This design was run with modified .lib files in place of the original ASAP7 PDK's. Gate delays, capacitances and power were changed (see the excerpt below), so these are not the results of the original ASAP7. The PDK's .lef, .gds and wire RC files are unchanged.

`config.mk`:
```
export PLATFORM = asap7
export DESIGN_NAME = if_fetch
export DESIGN_NICKNAME = d
export VERILOG_FILES = /design/src/rtl/if_fetch_pkg.sv /design/src/rtl/if_id_reg.sv /design/src/rtl/if_fetch.sv
export SDC_FILE = /design/constraint.sdc
export NUM_CORES = 1
export LEC_CHECK = 0
export BUFFER_PORTS_ARGS = -buffer_cell BUFx2_ASAP7_75t_R
export CAP_MARGIN = 20
export CORE_ASPECT_RATIO = 2
export CORE_MARGIN = 1
export CORE_UTILIZATION = 56
export CORNER = TC
export CTS_CLUSTER_DIAMETER = 20
export DETAILED_ROUTE_END_ITERATION = 8
export PLACE_DENSITY_LB_ADDON = 0.2
export SYNTH_ARGS = -nofsm -noshare
export SYNTH_HDL_FRONTEND = slang
export SYNTH_SLANG_ARGS = --single-unit
export TC_NLDM_LIB_FILES = /design/modified/asap7sc7p5t_AO_RVT_TT_nldm_211120.lib /design/modified/asap7sc7p5t_INVBUF_RVT_TT_nldm_220122.lib /design/modified/asap7sc7p5t_OA_RVT_TT_nldm_211120.lib /design/modified/asap7sc7p5t_SIMPLE_RVT_TT_nldm_211120.lib /design/modified/asap7sc7p5t_SEQ_RVT_TT_nldm_220123.lib
```
`constraint.sdc`:
```
# times in ps, capacitances in fF
create_clock -name clk -period 332 [get_ports clk]
set_input_delay 66.4 -clock clk [delete_from_list [all_inputs] [get_ports clk]]
set_output_delay 66.4 -clock clk [all_outputs]
set_load 0.5 [all_outputs]
```
`src/rtl/if_fetch_pkg.sv`:
```
// Shared definitions for the instruction fetch stage.
//   XLEN             : address / instruction width
//   INST_NOP         : canonical RV32I nop (addi x0, x0, 0), used for bubbles and flushes
//   RESET_PC_DEFAULT : default fetch address after reset
//   if_state_e       : fetch FSM state encoding (2-bit)
package if_fetch_pkg;

  localparam int unsigned XLEN = 32;

  localparam logic [XLEN-1:0] INST_NOP         = 32'h0000_0013;
  localparam logic [XLEN-1:0] RESET_PC_DEFAULT = 32'h0000_0000;

  typedef enum logic [1:0] {
    StIdle = 2'd0,  // ready to issue a request at fetch_pc
    StWait = 2'd1,  // request in flight, response wanted
    StDrop = 2'd2,  // request in flight, response stale (redirected)
    StFull = 2'd3   // response captured in skid buffer, waiting for commit
  } if_state_e;

endpackage

```
`src/rtl/if_id_reg.sv`:
```
// IF/ID pipeline register.
// Priority: rst > flush > hold (write_i=0) > load > bubble.
// Ports:
//   clk_i, rst_i         : clock, synchronous active-high reset
//   flush_i              : squash the held instruction (wrong path)
//   write_i              : 0 holds the register
//   load_i               : capture pc_i / inst_i as a valid instruction
//   pc_i, inst_i         : incoming PC and instruction
//   pc_o, pc4_o, inst_o  : registered PC, PC+4 (link value), instruction
//   valid_o              : register holds a real instruction
module if_id_reg
  import if_fetch_pkg::*;
(
  input  logic            clk_i,
  input  logic            rst_i,
  input  logic            flush_i,
  input  logic            write_i,
  input  logic            load_i,
  input  logic [XLEN-1:0] pc_i,
  input  logic [XLEN-1:0] inst_i,
  output logic [XLEN-1:0] pc_o,
  output logic [XLEN-1:0] pc4_o,
  output logic [XLEN-1:0] inst_o,
  output logic            valid_o
);

  logic [XLEN-1:0] pc_d, pc_q;
  logic [XLEN-1:0] pc4_d, pc4_q;
  logic [XLEN-1:0] inst_d, inst_q;
  logic            valid_d, valid_q;

  always_comb begin
    pc_d    = pc_q;
    pc4_d   = pc4_q;
    inst_d  = inst_q;
    valid_d = valid_q;
    if (flush_i) begin
      inst_d  = INST_NOP;
      valid_d = 1'b0;
    end else if (write_i) begin
      if (load_i) begin
        pc_d    = pc_i;
        pc4_d   = pc_i + XLEN'(4);  // wraps modulo 2^XLEN
        inst_d  = inst_i;
        valid_d = 1'b1;
      end else begin
        // Bubble: PC fields keep their last value, only the payload is squashed.
        inst_d  = INST_NOP;
        valid_d = 1'b0;
      end
    end
  end

  always_ff @(posedge clk_i) begin
    if (rst_i) begin
      pc_q    <= '0;
      pc4_q   <= XLEN'(4);
      inst_q  <= INST_NOP;
      valid_q <= 1'b0;
    end else begin
      pc_q    <= pc_d;
      pc4_q   <= pc4_d;
      inst_q  <= inst_d;
      valid_q <= valid_d;
    end
  end

  assign pc_o    = pc_q;
  assign pc4_o   = pc4_q;
  assign inst_o  = inst_q;
  assign valid_o = valid_q;

endmodule

```
`src/rtl/if_fetch.sv`:
```
// Instruction fetch stage: owns the fetch PC, issues single-outstanding reads to
// instruction memory, buffers a response that arrives during a stall, drops stale
// responses after a redirect and feeds the IF/ID register.
// Ports:
//   clk, rst                 : clock, synchronous active-high reset
//   pcwrite, ifidwrite       : hazard-unit stall controls (both must be 1 to commit)
//   redirect, target_pc      : EX-stage redirect; target_pc[1:0] ignored
//   imem_req, imem_addr      : one-cycle read request and its address
//   imem_rvalid, imem_rdata  : read response
//   pc_id, pc4_id            : PC and PC+4 of the instruction in IF/ID
//   instruction_id, valid_id : instruction to ID and its valid flag
module if_fetch
  import if_fetch_pkg::*;
#(
  parameter logic [XLEN-1:0] RESET_PC = RESET_PC_DEFAULT
) (
  input  logic            clk,
  input  logic            rst,
  input  logic            pcwrite,
  input  logic            ifidwrite,
  input  logic            redirect,
  input  logic [XLEN-1:0] target_pc,
  output logic            imem_req,
  output logic [XLEN-1:0] imem_addr,
  input  logic            imem_rvalid,
  input  logic [XLEN-1:0] imem_rdata,
  output logic [XLEN-1:0] pc_id,
  output logic [XLEN-1:0] pc4_id,
  output logic [XLEN-1:0] instruction_id,
  output logic            valid_id
);

  if_state_e       state_d, state_q;
  logic [XLEN-1:0] fetch_pc_d, fetch_pc_q;
  logic [XLEN-1:0] skid_d, skid_q;

  logic            commit;
  logic [XLEN-1:0] target_aligned;
  logic [XLEN-1:0] fetch_pc_plus4;
  logic            ifid_load;
  logic [XLEN-1:0] ifid_inst;
  logic            unused_target_lsbs;

  // A mismatched pcwrite/ifidwrite pair is treated as a stall.
  assign commit             = pcwrite & ifidwrite;
  assign target_aligned     = {target_pc[XLEN-1:2], 2'b00};
  assign fetch_pc_plus4     = fetch_pc_q + XLEN'(4);
  assign unused_target_lsbs = ^target_pc[1:0];

  always_comb begin
    state_d    = state_q;
    fetch_pc_d = fetch_pc_q;
    skid_d     = skid_q;
    imem_req   = 1'b0;
    ifid_load  = 1'b0;
    ifid_inst  = imem_rdata;
    unique case (state_q)
      StIdle: begin
        if (redirect) begin
          fetch_pc_d = target_aligned;
        end else begin
          imem_req = 1'b1;
          state_d  = StWait;
        end
      end
      StWait: begin
        if (redirect) begin
          fetch_pc_d = target_aligned;
          // Same-cycle response is simply discarded; otherwise wait it out.
          state_d    = imem_rvalid ? StIdle : StDrop;
        end else if (imem_rvalid) begin
          if (commit) begin
            ifid_load  = 1'b1;
            fetch_pc_d = fetch_pc_plus4;
            state_d    = StIdle;
          end else begin
            skid_d  = imem_rdata;
            state_d = StFull;
          end
        end
      end
      StDrop: begin
        if (redirect) fetch_pc_d = target_aligned;
        if (imem_rvalid) state_d = StIdle;
      end
      StFull: begin
        if (redirect) begin
          skid_d     = '0;
          fetch_pc_d = target_aligned;
          state_d    = StIdle;
        end else if (commit) begin
          ifid_load  = 1'b1;
          ifid_inst  = skid_q;
          fetch_pc_d = fetch_pc_plus4;
          state_d    = StIdle;
        end
      end
      default: state_d = StIdle;
    endcase
  end

  always_ff @(posedge clk) begin
    if (rst) begin
      state_q    <= StIdle;
      fetch_pc_q <= RESET_PC;
      skid_q     <= '0;
    end else begin
      state_q    <= state_d;
      fetch_pc_q <= fetch_pc_d;
      skid_q     <= skid_d;
    end
  end

  assign imem_addr = fetch_pc_q;

  if_id_reg u_if_id_reg (
    .clk_i   (clk),
    .rst_i   (rst),
    .flush_i (redirect),
    .write_i (ifidwrite),
    .load_i  (ifid_load),
    .pc_i    (fetch_pc_q),
    .inst_i  (ifid_inst),
    .pc_o    (pc_id),
    .pc4_o   (pc4_id),
    .inst_o  (instruction_id),
    .valid_o (valid_id)
  );

endmodule

```
`asap7_excerpts/config.mk`:
```
# From asap7/config.mk (excerpt)
# A value set with ?= is a default, which the design's own settings replace.
export DONT_USE_CELLS          = *x1p*_ASAP7* *xp*_ASAP7*
export DONT_USE_CELLS          += SDF* ICG*
export IO_PLACER_H             ?= M4
export IO_PLACER_V             ?= M5
export PLACE_DENSITY ?= 0.60
export MIN_ROUTING_LAYER       ?= M2
export MIN_CLK_ROUTING_LAYER   ?= M4
export MAX_ROUTING_LAYER       ?= M7
```
`asap7_excerpts/tech.lef`:
```
# From asap7/lef/asap7_tech_1x_201209.lef (excerpt)
LAYER M1
  TYPE ROUTING ;
  DIRECTION VERTICAL ;
  PITCH 0.036 ;
  WIDTH 0.018 ;
END M1
LAYER M2
  TYPE ROUTING ;
  DIRECTION HORIZONTAL ;
  WIDTH 0.018 ;
  PITCH 0.045 0.036 ;
END M2
LAYER M3
  TYPE ROUTING ;
  DIRECTION VERTICAL ;
  PITCH 0.036 ;
  WIDTH 0.018 ;
END M3
LAYER M4
  TYPE ROUTING ;
  DIRECTION HORIZONTAL ;
  PITCH 0.048 ;
  WIDTH 0.024 ;
END M4
LAYER M5
  TYPE ROUTING ;
  DIRECTION VERTICAL ;
  PITCH 0.048 ;
  WIDTH 0.024 ;
END M5
LAYER M6
  TYPE ROUTING ;
  DIRECTION HORIZONTAL ;
  PITCH 0.064 ;
  WIDTH 0.032 ;
END M6
LAYER M7
  TYPE ROUTING ;
  DIRECTION VERTICAL ;
  PITCH 0.064 ;
  WIDTH 0.032 ;
  TYPE ROUTING ;
  DIRECTION VERTICAL ;
END M7
# From asap7/lef/asap7sc7p5t_28_R_1x_220121a.lef (excerpt)
SITE asap7sc7p5t
  CLASS CORE ;
  SIZE 0.054 BY 0.270 ;
END asap7sc7p5t
```
`asap7_excerpts/setRC.tcl`:
```
# From asap7/setRC.tcl (excerpt)
# Resistance in kohm and capacitance in fF, per um of wire. Final timing uses extracted values instead.
set_layer_rc -layer M2 -resistance 4.62311E-02 -capacitance 1.84542E-01
set_layer_rc -layer M3 -resistance 3.63251E-02 -capacitance 1.53955E-01
set_layer_rc -layer M4 -resistance 2.03083E-02 -capacitance 1.89434E-01
set_layer_rc -layer M5 -resistance 1.93005E-02 -capacitance 1.71593E-01
set_layer_rc -layer M6 -resistance 1.18619E-02 -capacitance 1.76146E-01
set_layer_rc -layer M7 -resistance 1.25311E-02 -capacitance 1.47030E-01
set_wire_rc -signal -resistance 3.23151E-02 -capacitance 1.73323E-01
set_wire_rc -clock -resistance 5.13971E-02 -capacitance 1.44549E-01
```
`asap7_excerpts/modified/cells.lib`:
```
/* modified .lib (not the original values) */
/* An excerpt, not the whole library; the values are the modified ones that the flow read. Cells:
   for some kinds of gate, the type with the most instances after synthesis of the first run. It
   also covers part of the worst setup path after layout of the first run. Delay tables are given
   for some arcs of that path, cut to the rows and columns near its slews and loads. Of an arc's
   conditions, only those that set its delay on the path are kept. Further tables are examples, with
   their first few index points only. All files have the units and conditions of the first. Other
   cells, attributes and tables are omitted. */
/* /design/modified/asap7sc7p5t_AO_RVT_TT_nldm_211120.lib (modified) */
library (asap7sc7p5t_AO_RVT_TT_nldm_211120) {
  delay_model : table_lookup;
  capacitive_load_unit (1,ff);
  leakage_power_unit : "1pW";
  time_unit : "1ps";
  voltage_unit : "1V";
  nom_voltage : 0.7;
  lu_table_template (delay_template_7x7_x1) {
    variable_1 : input_net_transition;
    variable_2 : total_output_net_capacitance;
  }
  cell (AO21x1_ASAP7_75t_R) {
    area : 0.08748;
    leakage_power () {
      value : 215.973;
    }
    pin (Y) {
      direction : output;
      function : "(A1 * A2) + (B)";
      max_capacitance : 46.08;
    }
    pin (A1) {
      direction : input;
      capacitance : 0.689471;
    }
    pin (A2) {
      direction : input;
      capacitance : 0.706825;
    }
    pin (B) {
      direction : input;
      capacitance : 0.707714;
    }
  }
  cell (AO32x1_ASAP7_75t_R) {
    area : 0.11664;
    pin (Y) {
      direction : output;
      function : "(A1 * A2 * A3) + (B1 * B2)";
      max_capacitance : 46.08;
      timing () {
        related_pin : "B1";
        timing_sense : positive_unate;
        timing_type : combinational;
        when : "(A1 * A2 * !A3 * B2)";
        cell_rise (delay_template_7x7_x1) {
          index_1 ("10, 20, 40");
          index_2 ("0.72, 1.44");
          values ( \
            "16.1024, 18.7142", \
            "18.1452, 20.7346", \
            "21.8308, 24.4715" \
          );
        }
      }
    }
    pin (A1) {
      direction : input;
      capacitance : 0.622975;
    }
    pin (A2) {
      direction : input;
      capacitance : 0.516921;
    }
    pin (A3) {
      direction : input;
      capacitance : 0.577005;
    }
    pin (B1) {
      direction : input;
      capacitance : 0.549383;
    }
    pin (B2) {
      direction : input;
      capacitance : 0.497405;
    }
  }
}
/* /design/modified/asap7sc7p5t_INVBUF_RVT_TT_nldm_220122.lib (modified) */
library (asap7sc7p5t_INVBUF_RVT_TT_nldm_211120) {
  lu_table_template (delay_template_7x7_x1) {
    variable_1 : input_net_transition;
    variable_2 : total_output_net_capacitance;
  }
  cell (BUFx2_ASAP7_75t_R) {
    area : 0.0729;
    leakage_power () {
      value : 241.474;
    }
    pin (Y) {
      direction : output;
      function : "A";
      max_capacitance : 92.16;
      timing () {
        related_pin : "A";
        timing_sense : positive_unate;
        timing_type : combinational;
        cell_rise (delay_template_7x7_x1) {
          index_1 ("5, 10, 20");
          index_2 ("1.44, 2.88, 5.76");
          values ( \
            "15.2538, 18.2403, 23.6219", \
            "16.855, 19.7787, 25.259", \
            "19.7649, 22.7083, 28.0662" \
          );
        }
      }
    }
    pin (A) {
      direction : input;
      capacitance : 0.598392;
    }
  }
  cell (INVx1_ASAP7_75t_R) {
    area : 0.04374;
    leakage_power () {
      value : 63.4369;
    }
    pin (Y) {
      direction : output;
      function : "!A";
      max_capacitance : 46.08;
      timing () {
        related_pin : "A";
        timing_sense : negative_unate;
        timing_type : combinational;
        cell_rise (delay_template_7x7_x1) {
          index_1 ("5, 10, 20");
          index_2 ("0.72, 1.44, 2.88");
          values ( \
            "7.18344, 10.2349, 16.1985", \
            "9.04733, 12.0805, 18.0054", \
            "12.0569, 15.8793, 22.0112" \
          );
        }
      }
    }
    pin (A) {
      direction : input;
      capacitance : 0.824504;
    }
  }
}
/* /design/modified/asap7sc7p5t_OA_RVT_TT_nldm_211120.lib (modified) */
library (asap7sc7p5t_OA_RVT_TT_nldm_211120) {
  lu_table_template (delay_template_7x7_x1) {
    variable_1 : input_net_transition;
    variable_2 : total_output_net_capacitance;
  }
  power_lut_template (power_template_7x7_x1) {
    variable_1 : input_transition_time;
    variable_2 : total_output_net_capacitance;
  }
  cell (OA21x2_ASAP7_75t_R) {
    area : 0.10206;
    leakage_power () {
      value : 328.971;
    }
    pin (Y) {
      direction : output;
      function : "(A1 * B) + (A2 * B)";
      max_capacitance : 92.16;
      internal_power () {
        related_pin : "B";
        when : "(!A1 * A2)";
        rise_power (power_template_7x7_x1) {
          index_1 ("5, 10, 20");
          index_2 ("1.44, 2.88, 5.76");
          values ( \
            "0.200809, 0.210513, 0.220359", \
            "0.196528, 0.20594, 0.216037", \
            "0.19169, 0.196048, 0.207014" \
          );
        }
      }
    }
    pin (A1) {
      direction : input;
      capacitance : 0.698902;
    }
    pin (A2) {
      direction : input;
      capacitance : 0.736963;
    }
    pin (B) {
      direction : input;
      capacitance : 0.721544;
    }
  }
  cell (OAI22x1_ASAP7_75t_R) {
    area : 0.1458;
    pin (Y) {
      direction : output;
      function : "(!A1 * !A2) + (!B1 * !B2)";
      max_capacitance : 46.08;
      timing () {
        related_pin : "B1";
        timing_sense : negative_unate;
        timing_type : combinational;
        when : "(A1 * A2 * !B2)";
        cell_rise (delay_template_7x7_x1) {
          index_1 ("20, 40");
          index_2 ("0.72, 1.44");
          values ( \
            "15.5895, 18.4134", \
            "19.4702, 22.8104" \
          );
        }
      }
    }
    pin (A1) {
      direction : input;
      capacitance : 1.34854;
    }
    pin (A2) {
      direction : input;
      capacitance : 1.52233;
    }
    pin (B1) {
      direction : input;
      capacitance : 1.23322;
    }
    pin (B2) {
      direction : input;
      capacitance : 1.41346;
    }
  }
}
/* /design/modified/asap7sc7p5t_SIMPLE_RVT_TT_nldm_211120.lib (modified) */
library (asap7sc7p5t_SIMPLE_RVT_TT_nldm_211120) {
  lu_table_template (delay_template_7x7_x1) {
    variable_1 : input_net_transition;
    variable_2 : total_output_net_capacitance;
  }
  power_lut_template (power_template_7x7_x1) {
    variable_1 : input_transition_time;
    variable_2 : total_output_net_capacitance;
  }
  cell (AND2x2_ASAP7_75t_R) {
    area : 0.08748;
    leakage_power () {
      value : 178.245;
    }
    pin (Y) {
      direction : output;
      function : "(A * B)";
      max_capacitance : 92.16;
      timing () {
        related_pin : "A";
        timing_sense : positive_unate;
        timing_type : combinational;
        cell_rise (delay_template_7x7_x1) {
          index_1 ("5, 10");
          index_2 ("1.44, 2.88, 5.76");
          values ( \
            "18.4443, 21.8454, 27.7545", \
            "19.594, 22.9849, 28.9167" \
          );
        }
      }
    }
    pin (A) {
      direction : input;
      capacitance : 0.439827;
    }
    pin (B) {
      direction : input;
      capacitance : 0.478953;
    }
  }
  cell (NAND2x1_ASAP7_75t_R) {
    area : 0.08748;
    leakage_power () {
      value : 214.403;
    }
    pin (Y) {
      direction : output;
      function : "(!A) + (!B)";
      max_capacitance : 46.08;
      timing () {
        related_pin : "A";
        timing_sense : negative_unate;
        timing_type : combinational;
        cell_rise (delay_template_7x7_x1) {
          index_1 ("5, 10");
          index_2 ("0.72, 1.44");
          values ( \
            "12.245, 15.7427", \
            "14.2691, 17.8817" \
          );
        }
      }
    }
    pin (A) {
      direction : input;
      capacitance : 0.940674;
    }
    pin (B) {
      direction : input;
      capacitance : 0.940814;
    }
  }
  cell (NOR2x1_ASAP7_75t_R) {
    area : 0.08748;
    leakage_power () {
      value : 155.919;
    }
    pin (Y) {
      direction : output;
      function : "(!A * !B)";
      max_capacitance : 46.08;
      timing () {
        related_pin : "A";
        timing_sense : negative_unate;
        timing_type : combinational;
        cell_rise (delay_template_7x7_x1) {
          index_1 ("5, 10, 20");
          index_2 ("0.72, 1.44, 2.88");
          values ( \
            "9.02126, 11.7484, 17.1208", \
            "10.4828, 13.2314, 18.6318", \
            "12.8032, 15.8618, 21.2911" \
          );
        }
      }
      internal_power () {
        related_pin : "B";
        rise_power (power_template_7x7_x1) {
          index_1 ("5, 10");
          index_2 ("0.72, 1.44");
          values ( \
            "0.209835, 0.213947", \
            "0.203182, 0.20951" \
          );
        }
      }
    }
    pin (A) {
      direction : input;
      capacitance : 0.881197;
    }
    pin (B) {
      direction : input;
      capacitance : 0.895118;
    }
  }
  cell (OR3x1_ASAP7_75t_R) {
    area : 0.08748;
    leakage_power () {
      value : 145.216;
    }
    pin (Y) {
      direction : output;
      function : "(A) + (B) + (C)";
      max_capacitance : 46.08;
    }
    pin (A) {
      direction : input;
      capacitance : 0.556018;
    }
    pin (B) {
      direction : input;
      capacitance : 0.519878;
    }
    pin (C) {
      direction : input;
      capacitance : 0.520147;
    }
  }
  cell (OR4x1_ASAP7_75t_R) {
    area : 0.10206;
    pin (Y) {
      direction : output;
      function : "(A) + (B) + (C) + (D)";
      max_capacitance : 46.08;
      timing () {
        related_pin : "A";
        timing_sense : positive_unate;
        timing_type : combinational;
        cell_fall (delay_template_7x7_x1) {
          index_1 ("40, 80");
          index_2 ("2.88, 5.76, 11.52, 23.04");
          values ( \
            "44.5352, 54.1528, 71.3189, 104.119", \
            "52.6147, 62.5184, 79.8624, 112.711" \
          );
        }
      }
      timing () {
        related_pin : "C";
        timing_sense : positive_unate;
        timing_type : combinational;
        cell_fall (delay_template_7x7_x1) {
          index_1 ("40, 80, 160");
          index_2 ("1.44, 2.88, 5.76, 11.52, 23.04");
          values ( \
            "40.8681, 46.5911, 56.1812, 73.3541, 106.139", \
            "46.2487, 52.1951, 62.0123, 79.2729, 112.097", \
            "54.1592, 60.3705, 70.4408, 87.9683, 121.15" \
          );
        }
      }
    }
    pin (A) {
      direction : input;
      capacitance : 0.560404;
    }
    pin (B) {
      direction : input;
      capacitance : 0.518744;
    }
    pin (C) {
      direction : input;
      capacitance : 0.51491;
    }
    pin (D) {
      direction : input;
      capacitance : 0.533198;
    }
  }
  cell (TIELOx1_ASAP7_75t_R) {
    area : 0.04374;
    leakage_power () {
      value : 3.26151;
    }
    pin (L) {
      direction : output;
      function : "0";
    }
  }
  cell (XNOR2x2_ASAP7_75t_R) {
    area : 0.16038;
    leakage_power () {
      value : 316.96;
    }
    pin (Y) {
      direction : output;
      function : "(A * B) + (!A * !B)";
      max_capacitance : 92.16;
      timing () {
        related_pin : "A";
        timing_sense : positive_unate;
        timing_type : combinational;
        when : "B";
        cell_rise (delay_template_7x7_x1) {
          index_1 ("5, 10, 20");
          index_2 ("1.44, 2.88");
          values ( \
            "17.8753, 20.892", \
            "18.8178, 21.8341", \
            "20.6529, 23.6592" \
          );
        }
      }
    }
    pin (A) {
      direction : input;
      capacitance : 0.855936;
    }
    pin (B) {
      direction : input;
      capacitance : 0.827506;
    }
  }
}
/* /design/modified/asap7sc7p5t_SEQ_RVT_TT_nldm_220123.lib (modified) */
library (asap7sc7p5t_SEQ_RVT_TT_nldm_220123) {
  lu_table_template (delay_template_7x7) {
    variable_1 : input_net_transition;
    variable_2 : total_output_net_capacitance;
  }
  power_lut_template (passive_power_template_7x1) {
    variable_1 : input_transition_time;
  }
  cell (DFFHQNx1_ASAP7_75t_R) {
    area : 0.2916;
    leakage_power () {
      value : 507.719;
    }
    pin (QN) {
      direction : output;
      function : "IQN";
      max_capacitance : 46.08;
      timing () {
        related_pin : "CLK";
        timing_sense : non_unate;
        timing_type : rising_edge;
        cell_fall (delay_template_7x7) {
          index_1 ("10, 20");
          index_2 ("2.88, 5.76");
          values ( \
            "52.7943, 63.6055", \
            "55.6402, 66.4542" \
          );
        }
      }
    }
    pin (CLK) {
      direction : input;
      capacitance : 0.507968;
      internal_power () {
        when : "(!D * !QN)";
        fall_power (passive_power_template_7x1) {
          index_1 ("5, 10");
          values ( \
            "0.860756, 0.855608" \
          );
        }
      }
    }
    pin (D) {
      direction : input;
      capacitance : 0.59794;
    }
    ff (IQN,IQNN) {
      clocked_on : "CLK";
      next_state : "!D";
    }
  }
}
```
(results with the modified .lib)
Word-level counts from Yosys, hierarchy flattened
Cells that the tools add are included.
{ "word_totals": {"regBits": 163, "in_bits": 70, "output_inout_bits": 130} }
{ "op_classes": {"addsub": 1, "eq_ne": 11, "n_mux": 30, "bitwise": 2, "reduce_logical": 8} }
{ "op_table": {"columns": ["operator", "count"], "rows": [
  ["$mux 32", 11],
  ["$pmux 32 s3", 1],
  ["$pmux 32 s2", 1],
  ["$add 32x3->32 const B", 1],
  ["$mux 2", 8],
  ["$ne 2x2->1 const B", 5],
  ["$pmux 2 s4", 1],
  ["$reduce_and 4->1", 2],
  ["$mux 1", 7],
  ["$ne 3x3->1 const B", 2],
  ["$eq 2x2->1 const B", 2],
  ["$reduce_or 2->1", 2],
  ["$reduce_and 3->1", 1],
  ["$eq 2x1->1 const B", 1],
  ["$logic_not 2->1", 1],
  ["$ne 2x1->1 const B", 1],
  ["$pmux 1 s2", 1],
  ["$reduce_and 2->1", 1],
  ["$reduce_bool 2->1", 1],
  ["$and 1x1->1", 1],
  ["$not 1->1", 1]
]} }

Depth between registers and ports, before layout
Gate-level depths: netlist of the first run.
{ "logic_depth": {"depth_word": 6, "mapped_depth": 8} }

Modules after synthesis
Synthesis of the first run repeated with hierarchy kept, for this count alone.
{ "unflattened": {"cells_unflattened": 1029, "hier_area_um2": 127.298} }
{ "by_module_without_submodules": {"columns": ["mod", "n_inst", "cells_each", "area_each_um2", "seq_area_each_um2"], "rows": [
  ["if_id_reg", 1, 529, 67.535, 27.702],
  ["if_fetch", 1, 500, 59.763, 18.662]
]} }

Worst setup path before layout of the first run
OpenSTA, ideal clock, no wires.
{ "synth_timing": {"kind": "input port to flip-flop", "from": "input ifidwrite", "to": "register u_if_id_reg.pc_q[18], in the netlist u_if_id_reg.pc_o[18]", "setup_ps": 17.5, "arrival_time_ps": 275.2, "t_required_ps": 314.5, "setup_slack_ps": 39.3, "cell_stages": 8, "cell_sequence": "BUFx2 > AND2x2 > OA211x2 > BUFx2 > BUFx2 > BUFx2 > NAND2x1 > OA211x2"} }
{ "synth_between": {"elab_chain_cells": 6, "word_cells_on_any_way": 7, "cone_classes": "5 x mux; 1 x bitwise; 1 x reduce/logical"} }
{ "synth_rtl": {"columns": ["item", "line", "source"], "rows": [
  ["start, declared", "if_fetch.sv:20", "input logic ifidwrite,"],
  ["$and 1x1->1", "if_fetch.sv:45", "assign commit = pcwrite & ifidwrite;"],
  ["$mux 1", "if_fetch.sv:72, if_fetch.sv:91", null],
  ["$mux 1", "if_fetch.sv:71", "end else if (imem_rvalid) begin"],
  ["$mux 1", "if_fetch.sv:67", "if (redirect) begin"],
  ["$pmux 1 s2", "if_fetch.sv:57", "unique case (state_q)"],
  ["$reduce_and 3->1 (no source line) *", null, null],
  ["end signal, assigned", "if_id_reg.sv:61", "pc_q <= pc_d;"],
  ["end, declared", "if_id_reg.sv:27", "logic [XLEN-1:0] pc_d, pc_q;"]
]} }
Mark *: on every way between the ends. The rest lies on a longest branch, timed or not.
A chain may end at the register's enable or synchronous reset.

Worst setup path after layout of the first run
{ "layout_timing": {"from": "register fetch_pc_q[11], in the netlist imem_addr[11]", "to": "register fetch_pc_q[26], in the netlist imem_addr[26]"} }
{ "layout_between": {"elab_chain_cells": 5, "word_cells_on_any_way": 6, "cone_classes": "1 x add/sub; 5 x mux"} }
{ "layout_rtl": {"columns": ["item", "line", "source"], "rows": [
  ["start, declared", "if_fetch.sv:34", "logic [XLEN-1:0] fetch_pc_d, fetch_pc_q;"],
  ["start signal, assigned", "if_fetch.sv:109", "fetch_pc_q <= fetch_pc_d;"],
  ["$add 32x3->32 *", "if_fetch.sv:47", "assign fetch_pc_plus4 = fetch_pc_q + XLEN'(4);"],
  ["$mux 32 *", "if_fetch.sv:72, if_fetch.sv:91", null],
  ["$mux 32", "if_fetch.sv:71", null],
  ["$mux 32", "if_fetch.sv:67", null],
  ["$pmux 32 s3 *", "if_fetch.sv:57", null]
]} }
Mark *: on every way between the ends. The rest lies on a longest branch, timed or not. The select of a mux whose other input is x is not followed.

The excerpt's cells in the synthesized netlist of the first run
{ "synth_cell_usage": {"columns": ["cell_type", "count", "area_um2"], "rows": [
  ["DFFHQNx1", 157, 45.781],
  ["INVx1", 136, 5.949],
  ["NOR2x1", 115, 10.060],
  ["OA21x2", 106, 10.818],
  ["NAND2x1", 88, 7.698],
  ["BUFx2", 75, 5.468],
  ["AND2x2", 51, 4.461],
  ["OR3x1", 31, 2.712],
  ["AO21x1", 30, 2.624],
  ["OR4x1", 13, 1.327],
  ["AO32x1", 12, 1.400],
  ["XNOR2x2", 8, 1.283],
  ["OAI22x1", 2, 0.292],
  ["TIELOx1", 1, 0.044],
  ["types not in the excerpt (17)", 155, 18.458],
  ["all cells", 980, 118.375]
]} }

Cell delays on the worst setup path of the routed design of the first run
Extracted parasitics: loads include the wires, and delays are computed at the effective capacitance, not at the whole load.
{ "layout_launch": {"kind": "flip-flop to flip-flop", "launch_clock_arrival_ps": 77.8} }
{ "layout_arcs": {"columns": ["cell_type", "pins", "edge_in_out", "wire_delay_in_ps", "input_transition_ps", "fanout", "load_cap_fF", "cell_delay_ps"], "rows": [
  ["DFFHQNx1", "CLK->QN", "rise->fall", 0.0, 14.0, 6, 4.99, 61.5],
  ["OR4x1", "A->Y", "fall->fall", 0.6, 44.3, 6, 6.15, 55.6],
  ["OR4x1", "C->Y", "fall->fall", 0.8, 46.1, 12, 10.58, 70.4],
  ["OR4x1", "C->Y", "fall->fall", 2.2, 74.2, 3, 3.72, 53.9],
  ["OAI22x1", "B1->Y", "fall->rise", 0.7, 32.3, 1, 0.73, 18.0],
  ["AO32x1", "B1->Y", "rise->rise", 0.1, 29.7, 1, 0.86, 20.4]
]} }
{ "layout_capture": {"arrival_time_ps": 362.1, "t_required_ps": 398.9, "setup_slack_ps": 36.8} }

(results with the modified .lib)
==> results of run 1 <==
-- area by class of cell --
cell class,count,share of cell area [%]
sequential,157,32.6
tap,150,3.12
clock buffer,26,3.87
timing repair buffer,221,12.2
clock inverter,6,0.291
inverter,136,4.25
multi-input combinational,609,43.4
tie,6,0.187
-- worst max-delay path, stage by stage, from the launching register on --
cell and delay (ps):
DFFHQNx1 62, OR4x1 56, OR4x1 70, OR4x1 54, OAI22x1 18, AO32x1 20
-- worst paths after layout --
| kind | from | depth (start not counted) | slack [ps] | end |
|---|---|---|---|---|
| worst min register to register | u_if_id_reg.pc_o[2] | 1 | 49 | u_if_id_reg.pc_o[2] |
| worst min-delay path | target_pc[28] | 3 | 6 | imem_addr[28] |
| worst max-delay path | imem_addr[11] | 5 | 37 | imem_addr[26] |
| worst max register to register | imem_addr[11] | 5 | 37 | imem_addr[26] |
-- logic make-up after synthesis --
kind of cell           share of synthesized area, %
AND/OR/NAND/NOR                                26.3
AO/OA/AOI/OAI                                  24.1
buffers and inverters                          9.84
flip-flops                                     38.7
XOR/XNOR                                       1.08
other                                        0.0370
-- state kept, by name, indices dropped and copies added (netlist names) --
name,flops
u_if_id_reg.pc_o,30
imem_addr,30
u_if_id_reg.inst_o,32
u_if_id_reg.pc4_o,30
u_if_id_reg.valid_o,1
state_q,2
skid_q,32
-- power by group --
group | internal [mW] | switching (mW) | total, mW
combinational | 0.0721 | 0.0742 | 0.147
clock | 0.348 | 0.235 | 0.583
sequential | 0.868 | 0.0131 | 0.882
total | 1.29 | 0.322 | 1.61
-- cell usage in the layout, fill, tap and decap left out, drive strengths merged, types with 8 or more instances in the layout --
cell / n
OAI21: 8
BUF: 247
DFFHQN: 157
XNOR2: 8
AND2: 51
OA211: 59
AO32: 12
AOI21: 12
AND3: 16
OA21: 106
INV: 142
NOR2: 115
OR4: 13
AOI211: 9
OR3: 31
AO21: 30
NAND2: 88
OR2: 17
-- metal layers --
layer / wire length, um / part of all wire, %
M5: 117 / 4.4
M6: 0 / 0
M2: 864 / 33
M4: 243 / 9.2
M3: 1410 / 54
M7: 0 / 0
-- per-stage QoR --
step,instances,utilization (%),hold slack [ps]
after floorplan,985,-,46.9
after global placement,1279,65.0,48.4
after detailed placement,1279,65.0,48.2
after CTS,1311,67.9,3.37
after global routing,1311,67.9,1.03
final,1311,67.9,5.86
==> run_results.csv, run 1 <==
group,metric,value,unit
global_route,grt_overflow,0,
cells_and_area,nets,1218,
route,drt_first_pass_iters,4,
global_route,gr-usage-m4,3.85,%
cts,post-cts-setup-buffers,0,
global_route,use_m2,22.8,%
sta,rsz0062_at_grt,"false",
cts,cts_tree,"built",
yosys,synthTopCellsByCount,"DFFHQNx1, INVx1, NOR2x1",
worst_setup_path,cp.arrival,362,ps
route,num_vias,8846,
cts,cts.htree.levels,4,
yosys,synth_seq_cells,157,
cts,cts.repair.resized,0,
route,routed_wl,2.64,mm
yosys,synthFlopType,"DFFHQNx1",
yosys,synthDistinctLibCells,31,
sta,fin_skew,5.93,ps
sta,period_share,88.9,%
power,power_density,11500,nW/um^2
cts,cts_hold_buf,0,
floorplan,die_w,12.3,um
hold_path,hp-class,"in2reg",
cells_and_area,seq_area,45.8,um^2
sta,setup_tns,0,ps
yosys,yosys_warnings,1,
cells_and_area,multi_input_area,60.9,um^2
placed_design,dpl_cell_area,134,um^2
sta,slew_headroom,66.7,%
worst_setup_path,end_kind,"flop",
sta,finalWorstSetupSlack,36.8,ps
power,peakVddDrop,5.30,mV
global_route,grt-busiest-layer,"M3",
floorplan,num_io_pins,200,
cells_and_area,syn_to_final_growth,18.5,%
cells_and_area,drive_above_1_share,42.9,%
cts,cts_sinks,157,
sta,fmax,3.39,GHz
global_route,grt_pass1_wl,4.17,mm
route,routedWlPerCell,2.01,um
yosys,synth_area_leaders,"DFFHQNx1, OA21x2, NOR2x1",
sta,tightest_slew,107,ps
power,total_leakage_power,254,nW
placed_design,hpwl,1.89,mm
floorplan,initial_core_util,57.3,%
global_route,grt_max_degree,66,
sta,finalSetupViolCount,0,
route,drc,0,
cts,clkTransAtPathRegs,15,ps
floorplan,die_height,22.6,um
yosys,synth_top_area_share,38.7,%
yosys,synthCells,980,
sta,min_period,295,ps
cts,cts_buffers,17,
floorplan,fp.coreArea,207,um^2
yosys,syn_area_per_cell,0.121,um^2
yosys,synth_top_area_cell,"DFFHQNx1",
floorplan,row_count,75,
route,vias_per_cell,6.75,
cts,root_buffer,"BUFx4",
yosys,synth_most_common_cell,"DFFHQNx1",
worst_setup_path,start_kind,"flop",
job,cap_violations,0,
worst_setup_path,critPathKind,"reg2reg",
worst_setup_path,required,399,ps
cts,insertion_delay,80,ps
route,final_antenna_net_count,0,
placed_design,post-place-ws,38.8,ps
placed_design,numPortBuffers,191,
worst_setup_path,crit_fanout,12,
yosys,synth-seq-area-share,38.7,%
floorplan,die-area,277,um^2
yosys,async_flop_share,0,%
sta,slew_viol_final,0,
yosys,syn_area,118,um^2
cells_and_area,fillers,1182,
route,drt_iter0_drc,120,
status,outcome,"completed",
sta,hold_viol,0,
placed_design,gp_congestion,0.548,
cells_and_area,stdcell_area,140,um^2
cells_and_area,n_antenna_cell,0,
global_route,gr-usage-all-layers,11.8,%
global_route,use_m3,26.2,%
cts,clock_path_buffers,2,
power,total_power,1.61,mW
global_route,grt_pass1_vias,8495,
(Power assumes the default switching activity.)
==> run 2, diff against run 1 <==
--- a/config.mk
+++ b/config.mk
@@ -14,6 +14,7 @@
 export CTS_CLUSTER_DIAMETER = 20
 export DETAILED_ROUTE_END_ITERATION = 8
 export PLACE_DENSITY_LB_ADDON = 0.2
+export RECOVER_POWER = 25
 export SYNTH_ARGS = -nofsm -noshare
 export SYNTH_HDL_FRONTEND = slang
 export SYNTH_SLANG_ARGS = --single-unit
(results with the modified .lib)
==> run 2 against run 1 <==
Non-clock buffer count did not move. Setup slack got worse by 0.80 ps. Largest cell class unchanged. Clock skew barely moved. Count of clock-buffer cells in the layout did not move. Critical endpoint unchanged.
==> run_results.csv, run 2 (same netlist as run 1, synthesis figures left out) <==
group,metric,value,unit
status,outcome,"completed",
floorplan,num_io_pins,200,
global_route,grt_max_degree,66,
power,total_leakage_power,254,nW
route,drt_iter0_drc,120,
cts,cts_hold_buf,0,
power,power_density,11500,nW/um^2
cts,clkTransAtPathRegs,15,ps
worst_setup_path,end_kind,"flop",
placed_design,dp_cells,1279,
sta,tightest_slew,132,ps
power,switchingPower,322,uW
placed_design,hpwl,1.89,mm
worst_setup_path,crit_path_cell_trace,"OR4x1 -> OR4x1 -> OR4x1 -> OAI22x1 -> AO32x1",
floorplan,initial_core_util,57.3,%
worst_setup_path,cp_num_cells,5,
cells_and_area,nets,1218,
power,netSwitchingFraction,20.0,%
route,routed_wl,2.64,mm
worst_setup_path,slowest_stage,"OR4x1",
cells_and_area,drive_above_1_share,42.9,%
worst_setup_path,cp.arrival,363,ps
floorplan,row_count,75,
route,routedWlPerCell,2.01,um
global_route,gr-usage-all-layers,11.8,%
cts,root_buffer,"BUFx4",
power,internal-power,1.29,mW
worst_setup_path,ff2ff_path_depth,5,
worst_setup_path,critPathKind,"reg2reg",
global_route,grt_pass1_vias,8495,
sta,setup_tns,0,ps
sta,fmax,3.38,GHz
cts,cts_buffers,17,
route,vias_per_cell,6.76,
worst_setup_path,crit_fanout,12,
route,final_antenna_net_count,0,
power,seqPwrFrac,54.7,%
cells_and_area,fillers,1183,
cts,post-cts-setup-buffers,0,
hold_path,hp-class,"in2reg",
worst_setup_path,required,399,ps
cts,cts_sinks,157,
worst_setup_path,start_kind,"flop",
sta,finalSetupViolCount,0,
hold_path,min_path_cells,3,
worst_setup_path,critical_path.startpoint,"imem_addr[11]",
sta,fin_skew,5.93,ps
cts,cts.repair.resized,0,
worst_setup_path,cpMostUsedCell,"OR4x1",
worst_setup_path,path_delay_family,"simple AND/OR/NAND/NOR gates",
cells_and_area,n_antenna_cell,0,
sta,period_share,89.1,%
worst_setup_path,r2r_start,"imem_addr[11]",
worst_setup_path,critical_path.n_buffers_inverters,0,
floorplan,fp.coreArea,207,um^2
placed_design,numPortBuffers,191,
route,wl_m3,1.41,mm
route,m2Wirelength,866,um
floorplan,die-area,277,um^2
power,peakVddDrop,5.30,mV
job,cap_violations,0,
cts,insertion_delay,80,ps
worst_setup_path,slowest_delay,70,ps
sta,min_period,296,ps
power,comb_power_share,9.1,%
route,drc,0,
global_route,grt_pass1_wl,4.17,mm
floorplan,die_height,22.6,um
cts,cts.htree.levels,4,
sta,slew_headroom,58.8,%
placed_design,gp_congestion,0.548,
cells_and_area,fin_cells,1311,
cts,cts_tree,"built",
sta,hold_viol,0,
route,dr_wl_m4,242,um
power,clkPwrFrac,36.2,%
sta,rsz0062_at_grt,"false",
route,drt_first_pass_iters,4,
cells_and_area,syn_to_final_growth,18.5,%
cts,clock_path_buffers,2,
cells_and_area,final_common_cell,"BUFx2",
sta,slew_viol_final,0,
cells_and_area,final_cell_mix,"BUFx2, DFFHQNx1, INVx1",
global_route,grt_overflow,0,
route,num_vias,8868,
hold_path,hold_path_startpoint,"target_pc[28]",
floorplan,die_w,12.3,um
run 2: cell count changes in the layout (fill, tap and decap cells not counted):
cell | before | now
BUFx2 | 192 | 193
BUFx3 | 22 | 21
run 2: stage by stage:
step | util, % | hold slack [ps] | instance area (um^2) | total power, mW | setup slack (ps)
2_1_floorplan | - | 46.9 | 119 | 1.01 | 39.3
3_3_place_gp | 65.0 | 48.4 | 134 | 1.05 | 40.2
3_5_place_dp | 65.0 | 48.2 | 134 | 1.05 | 38.8
4_1_cts | 67.9 | 3.37 | 140 | 1.62 | 41.3
5_1_grt | 67.9 | 1.03 | 140 | 1.64 | 32.2
6_report | 67.9 | 5.85 | 140 | 1.61 | 36.0
run 2: routing by layer:
metal	up-vias	GRT usage (%)	part of all wire [%]
M2	4712	22.8	33
M5	0	4.34	4.4
M3	488	26.2	54
M1	3547	-	-
M6	0	0	0
M4	121	3.85	9.2
M7	-	0	0
run 2: layout make-up:
type	count	area [um^2]	share of cell area (%)
Clock inverter	6	0.408	0.291
Multi-Input combinational cell	609	60.9	43.4
Tie cell	6	0.262	0.187
Inverter	136	5.96	4.25
Sequential cell	157	45.8	32.6
Clock buffer	26	5.42	3.87
Tap cell	150	4.37	3.12
Timing Repair Buffer	221	17.1	12.2
run 2: final timing paths:
kind	endpoint	slack [ps]
max	imem_addr[26]	36
min	imem_addr[28]	6
max reg2reg	imem_addr[26]	36
min reg2reg	u_if_id_reg.pc_o[2]	49
run 2: power by group through the flow:
| stage | Sequential, mW | Clock (mW) | Combinational (mW) |
|---|---|---|---|
| 2_1_floorplan | 0.907 | 0 | 0.103 |
| 6_report | 0.882 | 0.583 | 0.147 |
| 4_1_cts | 0.882 | 0.589 | 0.147 |
| 5_1_grt | 0.881 | 0.606 | 0.153 |
| 3_5_place_dp | 0.907 | 0 | 0.146 |
| 3_3_place_gp | 0.907 | 0 | 0.145 |
run 2: worst register-to-register path, delay by kind of cell, from the launching register on:
family / cells / stage delay [ps]
simple gates: 3 / 184
compound gates: 2 / 40
flops: 1 / 61
==> run 3, diff against run 2 <==
--- a/config.mk
+++ b/config.mk
@@ -9,7 +9,7 @@
 export CAP_MARGIN = 20
 export CORE_ASPECT_RATIO = 2
 export CORE_MARGIN = 1
-export CORE_UTILIZATION = 56
+export CORE_UTILIZATION = 40
 export CORNER = TC
 export CTS_CLUSTER_DIAMETER = 20
 export DETAILED_ROUTE_END_ITERATION = 8
(results with the modified .lib)
==> run 3 against run 2 <==
First-iteration DRC count rose by 9.2%. Fmax decreased by 0.55%. Count of clock-buffer cells in the layout down 1. Setup slack worse by 1.6 ps. Register-to-register slack worse by 2 ps. Total power up 8.2%. Sequential cell count stayed put. Largest cell class unchanged. Critical endpoint is now u_if_id_reg.pc4_o[31]. Sequential power increased by 0.5%. Sequential share of layout area decreased by 0.58 points.
==> run_results.csv, run 3 (same netlist as run 1, synthesis figures left out) <==
group,metric,value,unit
status,outcome,"completed",
cts,root_buffer,"BUFx8",
placed_design,hpwl,2.03,mm
sta,setup_tns,0,ps
cts,cts_tree,"built",
sta,slew_viol_final,0,
cts,clock_path_buffers,2,
global_route,gr-usage-all-layers,9.39,%
cells_and_area,fin_cells,1342,
placed_design,numPortBuffers,191,
floorplan,die-area,373,um^2
job,cap_violations,0,
placed_design,post-place-ws,36.6,ps
global_route,grt_max_degree,67,
cts,post-cts-setup-buffers,0,
power,total_leakage_power,260,nW
floorplan,num_io_pins,200,
sta,period_share,89.6,%
worst_setup_path,ff2ff_path_depth,5,
sta,fmax,3.36,GHz
placed_design,gp_congestion,0.540,
global_route,grt_pass1_vias,8208,
floorplan,die_w,14.2,um
power,peakVddDrop,4.85,mV
worst_setup_path,crit_fanout,60,
cts,cts.htree.levels,4,
cts,cts_sinks,157,
worst_setup_path,start_kind,"flop",
sta,hold_viol,0,
hold_path,hold_path_startpoint,"target_pc[28]",
route,drt_iter0_drc,131,
floorplan,die_height,26.3,um
worst_setup_path,critPathKind,"reg2reg",
hold_path,hold_path_end,"imem_addr[28]",
power,power_density,12200,nW/um^2
cts,clkTransAtPathRegs,13,ps
sta,finalWorstSetupSlack,34.4,ps
sta,rsz0062_at_grt,"false",
sta,finalSetupViolCount,0,
floorplan,initial_core_util,40.7,%
sta,fin_skew,7.58,ps
route,final_antenna_net_count,0,
floorplan,row_count,89,
global_route,grt_pass1_wl,4.34,mm
sta,tightest_slew,135,ps
worst_setup_path,required,398,ps
cts,cts_hold_buf,0,
sta,fin_hold_ws,13.8,ps
cells_and_area,final_cell_mix,"BUFx2, DFFHQNx1, INVx1",
worst_setup_path,end_kind,"flop",
cells_and_area,fillers,1569,
route,drt_first_pass_iters,4,
worst_setup_path,critical_path.startpoint,"state_q[0]",
cells_and_area,n_antenna_cell,0,
route,vias_per_cell,6.52,
floorplan,fp.coreArea,291,um^2
sta,slew_headroom,57.7,%
worst_setup_path,r2r_setup_slack,34,ps
route,routedWlPerCell,2.13,um
cts,insertion_delay,75,ps
cells_and_area,syn_to_final_growth,20.6,%
cts,cts.repair.resized,0,
route,num_vias,8751,
placed_design,dp_cells,1310,
global_route,grt_overflow,0,
route,drc,0,
cts,cts_buffers,17,
cells_and_area,final_common_cell,"BUFx2",
route,routed_wl,2.85,mm
cells_and_area,nets,1221,
hold_path,min_path_cells,3,
hold_path,hp-class,"in2reg",
cells_and_area,drive_above_1_share,43.0,%
worst_setup_path,reg2reg_to,"u_if_id_reg.pc4_o[31]",
sta,min_period,298,ps
worst_setup_path,cp.arrival,363,ps
worst_setup_path,r2r_start,"state_q[0]",
-- run 3: how the worst max path moves through the flow --
stage / cells past startpoint / slack [ps] / to
CTS: 6 / 48 / imem_addr[24]
floorplan: 8 / 39 / u_if_id_reg.pc_o[18]
global placement: 6 / 36 / imem_addr[7]
detailed placement: 6 / 37 / imem_addr[7]
finish: 5 / 34 / u_if_id_reg.pc4_o[31]
global route: 5 / 33 / u_if_id_reg.pc4_o[31]
-- run 3: stage by stage --
step                cell area [um^2]  power, mW  utilization, %
global route                     143       1.78            49.1
CTS                              143       1.75            49.1
global placement                 136       1.05            46.6
floorplan                        119       1.01               -
detailed placement               136       1.05            46.6
finish                           143       1.74            49.1
-- run 3: worst max-delay path: stages, from the launching register on --
cell and delay [ps]:
DFFHQNx1 64, NOR2x1 23, OA211x2 44, BUFx10 28, OA211x2 70, OR3x1 26
-- run 3: metal layers --
metal / up-vias / GRT usage (%) / routed length [um]
M1: 3553 / - / -
M2: 4635 / 19.1 / 1040
M6: 0 / 0 / 0
M5: 0 / 3.25 / 102
M7: - / 0 / 0
M3: 467 / 19.8 / 1460
M4: 96 / 3.48 / 255
-- run 3: power breakdown --
part | internal (mW) | total (mW) | switching (mW) | leakage (nW)
registers | 0.872 | 0.886 | 0.0142 | 76.4
logic | 0.0722 | 0.146 | 0.0736 | 164
clock network | 0.439 | 0.711 | 0.272 | 19.2
-- run 3: area by class of cell --
class	count	area (um^2)	share of cell area (%)
multi-input combinational	609	60.9	42.7
sequential	157	45.8	32.1
timing repair buffer	224	17.4	12.2
clock buffer	25	6.74	4.72
inverter	136	5.96	4.18
tap	178	5.19	3.64
clock inverter	7	0.510	0.357
tie	6	0.262	0.184
